==> config.mk <==
export PLATFORM = asap7
export DESIGN_NAME = framebuffer_row_writer
export DESIGN_NICKNAME = d
export VERILOG_FILES = /design/src/rtl/framebuffer_pkg.sv /design/src/rtl/framebuffer_row_writer.sv
export SDC_FILE = /design/constraint.sdc
export NUM_CORES = 1
export LEC_CHECK = 0
export ABC_AREA = 1
export BUFFER_PORTS_ARGS = -buffer_cell BUFx2_ASAP7_75t_R
export CORE_ASPECT_RATIO = 0.75
export CORE_MARGIN = 1
export CORE_UTILIZATION = 23
export CORNER = BC
export CTS_BUF_LIST = BUFx16f_ASAP7_75t_R
export DETAILED_ROUTE_END_ITERATION = 10
export PLACE_DENSITY = 0.4
export SYNTH_ARGS = -nofsm -noshare
export SYNTH_HDL_FRONTEND = slang
export SYNTH_SLANG_ARGS = --single-unit
==> constraint.sdc <==
# times in ps, capacitances in fF
create_clock -name clk -period 190 [get_ports clk]
set_input_delay 28.5 -clock clk [delete_from_list [all_inputs] [get_ports clk]]
set_output_delay 28.5 -clock clk [all_outputs]
set_load 3 [all_outputs]
==> src/rtl/framebuffer_pkg.sv <==
// Shared framebuffer definitions: writer FSM states, command opcodes, default
// geometry and the {row, pixel, hi_lo} byte-address packing used by writer and reader.
package framebuffer_pkg;

  localparam int         ROW_BITS   = 5;
  localparam int         PIXEL_BITS = 6;
  localparam logic [7:0] CMD_LOAD   = 8'h4C;
  localparam logic [7:0] CMD_CLEAR  = 8'h43;

  typedef enum logic [1:0] {
    IDLE,
    GET_ROW,
    DATA,
    CLEAR
  } fb_state_t;

  // Byte address of one half of a pixel; hi_lo=1 selects the high byte.
  function automatic logic [31:0] pack_addr(input logic [31:0] row,
                                            input logic [31:0] pixel,
                                            input logic        hi_lo,
                                            input int          pixel_bits);
    return (row << (pixel_bits + 1)) | (pixel << 1) | {31'd0, hi_lo};
  endfunction

endpackage

==> src/rtl/framebuffer_row_writer.sv <==
// Turns the 'L'/'C' command byte stream into framebuffer port-A byte writes; writes are
// registered one cycle after acceptance, and data_ready drops only while a clear sweeps the RAM.
module framebuffer_row_writer
  import framebuffer_pkg::*;
#(
  parameter int         ROW_BITS   = framebuffer_pkg::ROW_BITS,
  parameter int         PIXEL_BITS = framebuffer_pkg::PIXEL_BITS,
  parameter int         ADDR_WIDTH = 12,
  parameter logic [7:0] CMD_LOAD   = framebuffer_pkg::CMD_LOAD,
  parameter logic [7:0] CMD_CLEAR  = framebuffer_pkg::CMD_CLEAR
) (
  input  logic                  clk,
  input  logic                  reset,
  input  logic [7:0]            data_in,
  input  logic                  data_valid,
  output logic                  data_ready,
  output logic [ADDR_WIDTH-1:0] ram_address,
  output logic [7:0]            ram_data_out,
  output logic                  ram_write_enable,
  output logic                  ram_clk_enable,
  output logic                  row_done,
  output logic                  clear_done,
  output logic                  cmd_error
);

  if (ADDR_WIDTH != ROW_BITS + PIXEL_BITS + 1) begin : g_bad_geometry
    $error("ADDR_WIDTH must equal ROW_BITS + PIXEL_BITS + 1");
  end

  fb_state_t               state, state_n;
  logic [ROW_BITS-1:0]     row_q, row_n;
  logic [PIXEL_BITS-1:0]   pixel_q, pixel_n;
  logic                    hi_lo_q, hi_lo_n;
  logic [ADDR_WIDTH-1:0]   clr_q, clr_n;
  logic [ADDR_WIDTH-1:0]   addr_n;
  logic [7:0]              wdata_n;
  logic                    we_n, ready_n, row_done_n, clear_done_n, cmd_error_n;
  logic                    accept, row_ok;

  assign accept         = data_valid && data_ready;
  assign row_ok         = int'(data_in) < (1 << ROW_BITS);
  assign ram_clk_enable = ram_write_enable;

  always_comb begin
    state_n      = state;
    row_n        = row_q;
    pixel_n      = pixel_q;
    hi_lo_n      = hi_lo_q;
    clr_n        = clr_q;
    addr_n       = ram_address;
    wdata_n      = ram_data_out;
    we_n         = 1'b0;
    row_done_n   = 1'b0;
    clear_done_n = 1'b0;
    cmd_error_n  = 1'b0;

    case (state)
      IDLE: begin
        if (accept) begin
          if (data_in == CMD_LOAD) begin
            state_n = GET_ROW;
          end else if (data_in == CMD_CLEAR) begin
            state_n = CLEAR;
            clr_n   = '0;
          end else begin
            cmd_error_n = 1'b1;
          end
        end
      end
      GET_ROW: begin
        if (accept) begin
          if (row_ok) begin
            row_n   = data_in[ROW_BITS-1:0];
            pixel_n = '0;
            hi_lo_n = 1'b1;
            state_n = DATA;
          end else begin
            cmd_error_n = 1'b1;
            state_n     = IDLE;
          end
        end
      end
      DATA: begin
        if (accept) begin
          we_n    = 1'b1;
          addr_n  = ADDR_WIDTH'(pack_addr(32'(row_q), 32'(pixel_q), hi_lo_q, PIXEL_BITS));
          wdata_n = data_in;
          if (hi_lo_q) begin
            hi_lo_n = 1'b0;
          end else begin
            hi_lo_n = 1'b1;
            // The low byte of the last pixel closes the row.
            if (pixel_q == {PIXEL_BITS{1'b1}}) begin
              pixel_n    = '0;
              row_done_n = 1'b1;
              state_n    = IDLE;
            end else begin
              pixel_n = pixel_q + 1'b1;
            end
          end
        end
      end
      CLEAR: begin
        we_n    = 1'b1;
        addr_n  = clr_q;
        wdata_n = 8'h00;
        if (clr_q == {ADDR_WIDTH{1'b1}}) begin
          clr_n        = '0;
          clear_done_n = 1'b1;
          state_n      = IDLE;
        end else begin
          clr_n = clr_q + 1'b1;
        end
      end
      default: state_n = IDLE;
    endcase

    ready_n = (state_n != CLEAR);
  end

  always_ff @(posedge clk or posedge reset) begin
    if (reset) begin
      state            <= IDLE;
      row_q            <= '0;
      pixel_q          <= '0;
      hi_lo_q          <= 1'b0;
      clr_q            <= '0;
      data_ready       <= 1'b0;
      ram_address      <= '0;
      ram_data_out     <= '0;
      ram_write_enable <= 1'b0;
      row_done         <= 1'b0;
      clear_done       <= 1'b0;
      cmd_error        <= 1'b0;
    end else begin
      state            <= state_n;
      row_q            <= row_n;
      pixel_q          <= pixel_n;
      hi_lo_q          <= hi_lo_n;
      clr_q            <= clr_n;
      data_ready       <= ready_n;
      ram_address      <= addr_n;
      ram_data_out     <= wdata_n;
      ram_write_enable <= we_n;
      row_done         <= row_done_n;
      clear_done       <= clear_done_n;
      cmd_error        <= cmd_error_n;
    end
  end

endmodule

==> results of run 1 <==
[cells in the mapped netlist, drive strengths merged]
cell / count / area (sq um)
NOR3: 2 / 0.3208
BUF: 10 / 1.021
OAI21: 19 / 2.216
OA211: 1 / 0.1166
AND3: 3 / 0.2624
AND4: 5 / 0.5249
OR4: 3 / 0.3062
AO21: 33 / 2.887
OA21: 7 / 0.7144
NAND2: 37 / 3.237
AOI221: 3 / 0.6124
AO22: 9 / 1.181
XOR2: 3 / 0.4811
AOI21: 8 / 0.9331
TIEHI: 1 / 0.04374
DFFASRHQN: 51 / 19.33
AND2: 17 / 1.487
INV: 62 / 2.829
NOR2: 34 / 3.091
AND5: 1 / 0.1166
[through the flow]
stage	cell area, sq um	hold WS (ps)	instances	util (%)	setup WS [ps]
after global placement	49.56	45.68	486	28.20	5.249
after global routing	51.55	9.958	495	29.33	2.763
final	51.55	11.49	495	29.33	10.72
after CTS	51.32	9.495	493	29.20	1.139
after floorplan	43.90	31.42	359	-	11.46
after detailed placement	49.56	45.03	486	28.20	2.148
[critical path, delay by kind of cell, from the launching register on]
kind,cells,cell delay [ps]
buffers and inverters,4,59
DFF,1,57
and+or+nand+nor,2,32
AOI/OAI and AO/OA,1,17
[logic make-up (layout without fill, tap and decap cells)]
logic type             after synthesis  after routing
AND/OR/NAND/NOR                    102            102
AO/OA/AOI/OAI                       80             80
other                                1             51
buffers and inverters               72            124
XOR/XNOR                             3              3
flip-flops                          51             51
[final cells by class]
cell class              instances  area [sq um]  area share [%]
clock buffers                   5         1.604           3.111
clock inverters                 2        0.1604          0.3111
multi-input cells             185         18.49           35.86
inverters                      62         2.829           5.486
flip-flops and latches         51         19.33           37.50
tie cells                      51         2.231           4.327
well taps                      84         2.449           4.751
repair buffers                 55         4.461           8.654
[repair_timing]
item | 4_1_cts | 5_1_grt
endpoints found under the setup margin | 0 | 6
gates resized for setup | 0 | 0
setup buffers | 0 | 2
[metal layers]
layer	share of wire [%]	wire length, um
M5	1.5	13
M7	0	0
M4	7.1	63
M3	42	371
M2	49	436
M6	0	0
[report_power, final]
| part | internal, mW | switching (mW) |
|---|---|---|
| registers | 0.377 | 0.0209 |
| logic | 0.138 | 0.162 |
| clock network | 0.246 | 0.162 |
| total | 0.761 | 0.345 |
[flip-flops by register name, indices dropped and copies added, names as in the netlist]
signal          count
row_q               5
data_ready          1
clr_q              12
hi_lo_q             1
clear_done          1
ram_address        12
pixel_q             6
state               2
row_done            1
ram_data_out        8
cmd_error           1
ram_clk_enable      1
[path summary, 6_finish.rpt]
| path | end | from | cells after the start |
|---|---|---|---|
| setup / recovery | hi_lo_q | state[0] | 7 |
| hold / removal | ram_data_out[7] | data_in[7] | 2 |
| setup reg to reg | hi_lo_q | state[0] | 7 |
| hold reg to reg | ram_address[3] | ram_address[3] | 1 |
| max in group asynchronous | pixel_q[1] | reset | 3 |
| min in group asynchronous | ram_clk_enable | reset | 3 |
==> out/qor.csv, run 1 <==
stage;metric;value;unit
outcome;outcome;finished clean;
place;PortBufs;36;
detailed_routing;Routed Wire Length;885;um
power_and_ir_drop;Pwr Total;1.106;mW
detailed_routing;DRT iter0 DRCs;46;
cts;H-tree levels;2;
timing;slew margin rel.;75.47;%
final_layout;commonest non-fill, non-tap cell in the layout;INVx1;
synthesis;FF+latch count, synth;51;
critical_path;worst endpoint required time;208;ps
die;num rows;42;
detailed_routing;routed len/inst;1.788;um
final_layout;Fillers;869;
synthesis;Syn Area/Cell;0.1350;sq um
critical_path;CP startpoint kind;flip-flop;
synthesis;synthesized instance count;309;
min_path;worst min path class;input pin to flip-flop;
critical_path;Crit-path slowest cell;DFFASRHQNx1;
power_and_ir_drop;Pleak;26.83;nW
cts;CTS tree;done;
critical_path;critical path class;flip-flop to flip-flop;
synthesis;largest family of logic cells by synthesized area;simple AND/OR/NAND/NOR gates;
global_route;gr usage total;4.712;%
detailed_routing;post-route ant nets;0;
timing;final clock skew;2.629;ps
cts;Clock Path Buffers;2;
cts;total CTS buffers;5;
timing;unrepaired setup endpoints after global routing;false;
die;IO Count;37;
global_route;vias in the first global route;2772;
critical_path;reg2reg setup slack;11;ps
synthesis;Yosys cell types;28;
global_route;GRT M3 Usage;8.226;%
synthesis;yosys warns;1;
critical_path;critical path arrival;198;ps
synthesis;register area share after synthesis;46.35;%
synthesis;area share of and/or/nand/nor cells after synthesis;22.40;%
timing;worst slew pin tran;78.51;ps
timing;Final TNS setup;0;ps
critical_path;worst-path maximum fanout;9;
timing;Setup-failing EPs final;0;
global_route;largest net degree at the start of global routing;52;
die;die area;239.8;sq um
cts;Clock Sink Count;51;
final_layout;final net count;422;
timing;Max Slew Vio Count;0;
global_route;Overflow after GRT;0;
die;die height;13.66;um
final_layout;Area Overhead vs Synth;23.59;%
cts;Worst-path clk slew;10;ps
final_layout;ratio of cells with drive above 1 in the final layout;23.60;%
detailed_routing;Pre-Repair DR Iteration Count;3;
place;gpl congestion;0.5084;
global_route;first-pass GRT wire length;1421;um
global_route;M4 Usage GRT;1.692;%
final_layout;commonest non-fill, non-tap cells in the layout;58 x INVx1, 51 x DFFASRHQNx1, 51 x TIEHIx1;
global_route;GRT M2 Usage;12.48;%
die;core area;175.7;sq um
cts;clock latency on the worst-skew pair;33;ps
synthesis;compound-gate portion of the synthesized area;20.76;%
flow_run;Max Cap Viol;0;
timing;fin crit period;179.3;ps
timing;period utilisation layout;94.36;%
place;Final HPWL DP;662.8;um
power_and_ir_drop;Power Density;21450;mW/mm^2
timing;Max Clock Freq;5578;MHz
die;Initial Util;23.73;%
global_route;gr busiest metal;M2;
detailed_routing;Vias/cell;5.851;
timing;Hold Fails Final Rpt;0;
synthesis;Post-Syn Area;41.71;sq um
final_layout;Ant. Diodes;0;
cts;Clock Tree Root;BUFx16f;
critical_path;CP most frequent cell;BUFx3;
synthesis;xor/xnor share of the synthesized area;1.153;%
die;Die X;17.55;um
synthesis;adder-cell share of the synthesized area;0;%
power_and_ir_drop;VDD IR-drop max;6.424;mV
critical_path;Setup crit end kind;flip-flop;
cts;cts hold-fix bufs;0;
critical_path;largest stage delay on the critical path;57;ps
detailed_routing;via count;2896;
detailed_routing;# DRC;0;
critical_path;crit path cell chain;BUFx3 -> INVx4 -> NOR2x2 -> BUFx3 -> AND2x2 -> INVx1 -> AO22x1;
Power figures use the tool's default switching activity.
==> inputs of run 2 (changes only) <==
- BUFFER_PORTS_ARGS: -buffer_cell BUFx2_ASAP7_75t_R -> not set
- DONT_BUFFER_PORTS: not set -> 1
- PLACE_DENSITY: 0.4 -> 0.39
==> out/qor.csv, run 2 (same netlist as run 1, synthesis figures left out) <==
stage;metric;value;unit;change
outcome;outcome;finished clean;;
timing;slew margin rel.;59.86;%;-16 points
cts;CTS tree;done;;
timing;Hold Fails Final Rpt;0;;unchanged
die;Initial Util;23.73;%;unchanged
final_layout;Area Overhead vs Synth;19.19;%;
timing;final clock skew;3.150;ps;+0.5209 ps
cts;total CTS buffers;5;;unchanged
detailed_routing;post-route ant nets;0;;unchanged
final_layout;Layout Cells excl Fill;470;;-5.1%
critical_path;critical path class;flip-flop to flip-flop;;
min_path;worst hold stages;2;;unchanged
min_path;worst min path class;input pin to flip-flop;;
cts;Clock Path Buffers;2;;unchanged
critical_path;critical path arrival;198;ps;about the same
detailed_routing;# DRC;0;;unchanged
timing;Max Clock Freq;5581;MHz;about the same
global_route;Overflow after GRT;0;;unchanged
final_layout;registers with the most flip-flops;clr_q x12, ram_address x12, ram_data_out x8;;
flow_run;Max Cap Viol;0;;unchanged
detailed_routing;Vias/cell;5.862;;+0.19%
cts;H-tree levels;2;;unchanged
detailed_routing;DRT iter0 DRCs;50;;+8.7%
timing;unrepaired setup endpoints after global routing;false;;
die;IO Count;37;;unchanged
power_and_ir_drop;Pleak;25.48;nW;-5.0%
global_route;vias in the first global route;2460;;-11%
final_layout;commonest non-fill, non-tap cells in the layout;58 x INVx1, 51 x DFFASRHQNx1, 51 x TIEHIx1;;
critical_path;worst-path maximum fanout;11;;+2
critical_path;worst endpoint required time;208;ps;about the same
place;PortBufs;0;;-100%
cts;Clock Tree Root;BUFx16f;;
detailed_routing;Routed Wire Length;898;um;+1.5%
detailed_routing;routed len/inst;1.911;um;+6.9%
timing;Setup-failing EPs final;0;;unchanged
die;die area;239.8;sq um;unchanged
timing;Max Slew Vio Count;0;;unchanged
die;Die X;17.55;um;unchanged
final_layout;final core utilization;28.29;%;-1.0 points
power_and_ir_drop;Power Density;21380;mW/mm^2;-0.32%
timing;period utilisation layout;94.30;%;about the same
final_layout;Ant. Diodes;0;;unchanged
place;Final HPWL DP;672.4;um;+1.4%
die;die height;13.66;um;unchanged
critical_path;cells on worst reg2reg path;8;;+1
timing;fin crit period;179.2;ps;-0.1017 ps
detailed_routing;via count;2755;;-4.9%
final_layout;commonest non-fill, non-tap cell in the layout;INVx1;;
final_layout;final instance area;49.72;sq um;-3.6%
place;DP Area;46.96;sq um;-5.2%
global_route;first-pass GRT wire length;1365;um;-3.9%
global_route;gr usage total;4.682;%;-0.030 points
critical_path;CP startpoint kind;flip-flop;;
die;core area;175.7;sq um;unchanged
timing;Final TNS setup;0;ps;unchanged
critical_path;Setup crit end kind;flip-flop;;
power_and_ir_drop;VDD IR-drop max;7.851;mV;+22%
final_layout;final net count;396;;-6.2%
detailed_routing;Pre-Repair DR Iteration Count;4;;+1
place;gpl congestion;0.5091;;+0.14%
cts;Worst-path clk slew;12;ps;+2 ps
place;DP Cell Count;451;;-7.2%
place;Place WS;8.291;ps;+6.144 ps
timing;worst slew pin tran;128.4;ps;+49.93 ps
die;num rows;42;;unchanged
cts;Clock Sink Count;51;;unchanged
final_layout;ratio of cells with drive above 1 in the final layout;18.65;%;-4.9 points
timing;final worst slack;10.83;ps;+0.1017 ps
cts;clock latency on the worst-skew pair;34;ps;+2 ps
global_route;largest net degree at the start of global routing;52;;unchanged
## run 2: report_power, final
| group | internal [mW] | switching [mW] | total, mW |
|---|---|---|---|
| combinational | 0.0978 | 0.149 | 0.247 |
| sequential | 0.377 | 0.0205 | 0.398 |
| clock | 0.249 | 0.170 | 0.419 |
| total | 0.724 | 0.339 | 1.06 |
## run 2: area by class of cell
| cell class | count | area [sq um] |
|---|---|---|
| clock inverter | 3 | 0.2479 |
| multi-input combinational | 185 | 18.49 |
| sequential | 51 | 19.33 |
| clock buffer | 5 | 1.604 |
| timing repair buffer | 29 | 2.537 |
| inverter | 62 | 2.829 |
| tie | 51 | 2.231 |
| fill | 818 | 126.0 |
| tap | 84 | 2.449 |
## run 2: worst paths after layout
check / from / end / slack, ps
worst max register to register: state[1] / data_ready / 11
max in group asynchronous: reset / clr_q[5] / 142
worst max-delay path: state[1] / data_ready / 11
worst min register to register: ram_address[5] / ram_address[5] / 45
worst min-delay path: data_in[5] / ram_data_out[5] / 7
min in group asynchronous: reset / ram_clk_enable / 15
## run 2: stage by stage
| stage | hold WS (ps) | power (mW) |
|---|---|---|
| after floorplan | 31.42 | 0.6162 |
| after global placement | 32.07 | 0.6500 |
| after detailed placement | 32.13 | 0.6492 |
| after CTS | 6.860 | 1.075 |
| after global routing | 5.484 | 1.100 |
| final | 6.759 | 1.063 |
## run 2: metal layers
layer  wire, um  GRT usage (%)  share of wire, %  vias up
M1            -              -                 -     1074
M2          454          12.78                51     1572
M3          365          7.669                41       92
M4           60          1.775               6.7       17
M5           18         0.8220               2.0        0
M6            0              0                 0        0
M7            0              0                 0        -
## run 2: what timing repair did
item,4_1_cts,5_1_grt
endpoints found under the setup margin,0,2
gates resized for setup,0,0
hold buffers,8,0
endpoints found under the hold margin,13,0
setup buffers,0,3
## run 2: worst max-delay path, cell delays in order (launching register included)
cell,delay (ps)
DFFASRHQNx1,52
INVx3,15
NOR2x2,12
NAND2x1,13
NOR2x1,12
BUFx3,24
AOI21x1,14
NAND2x1,11
AOI21x1,10
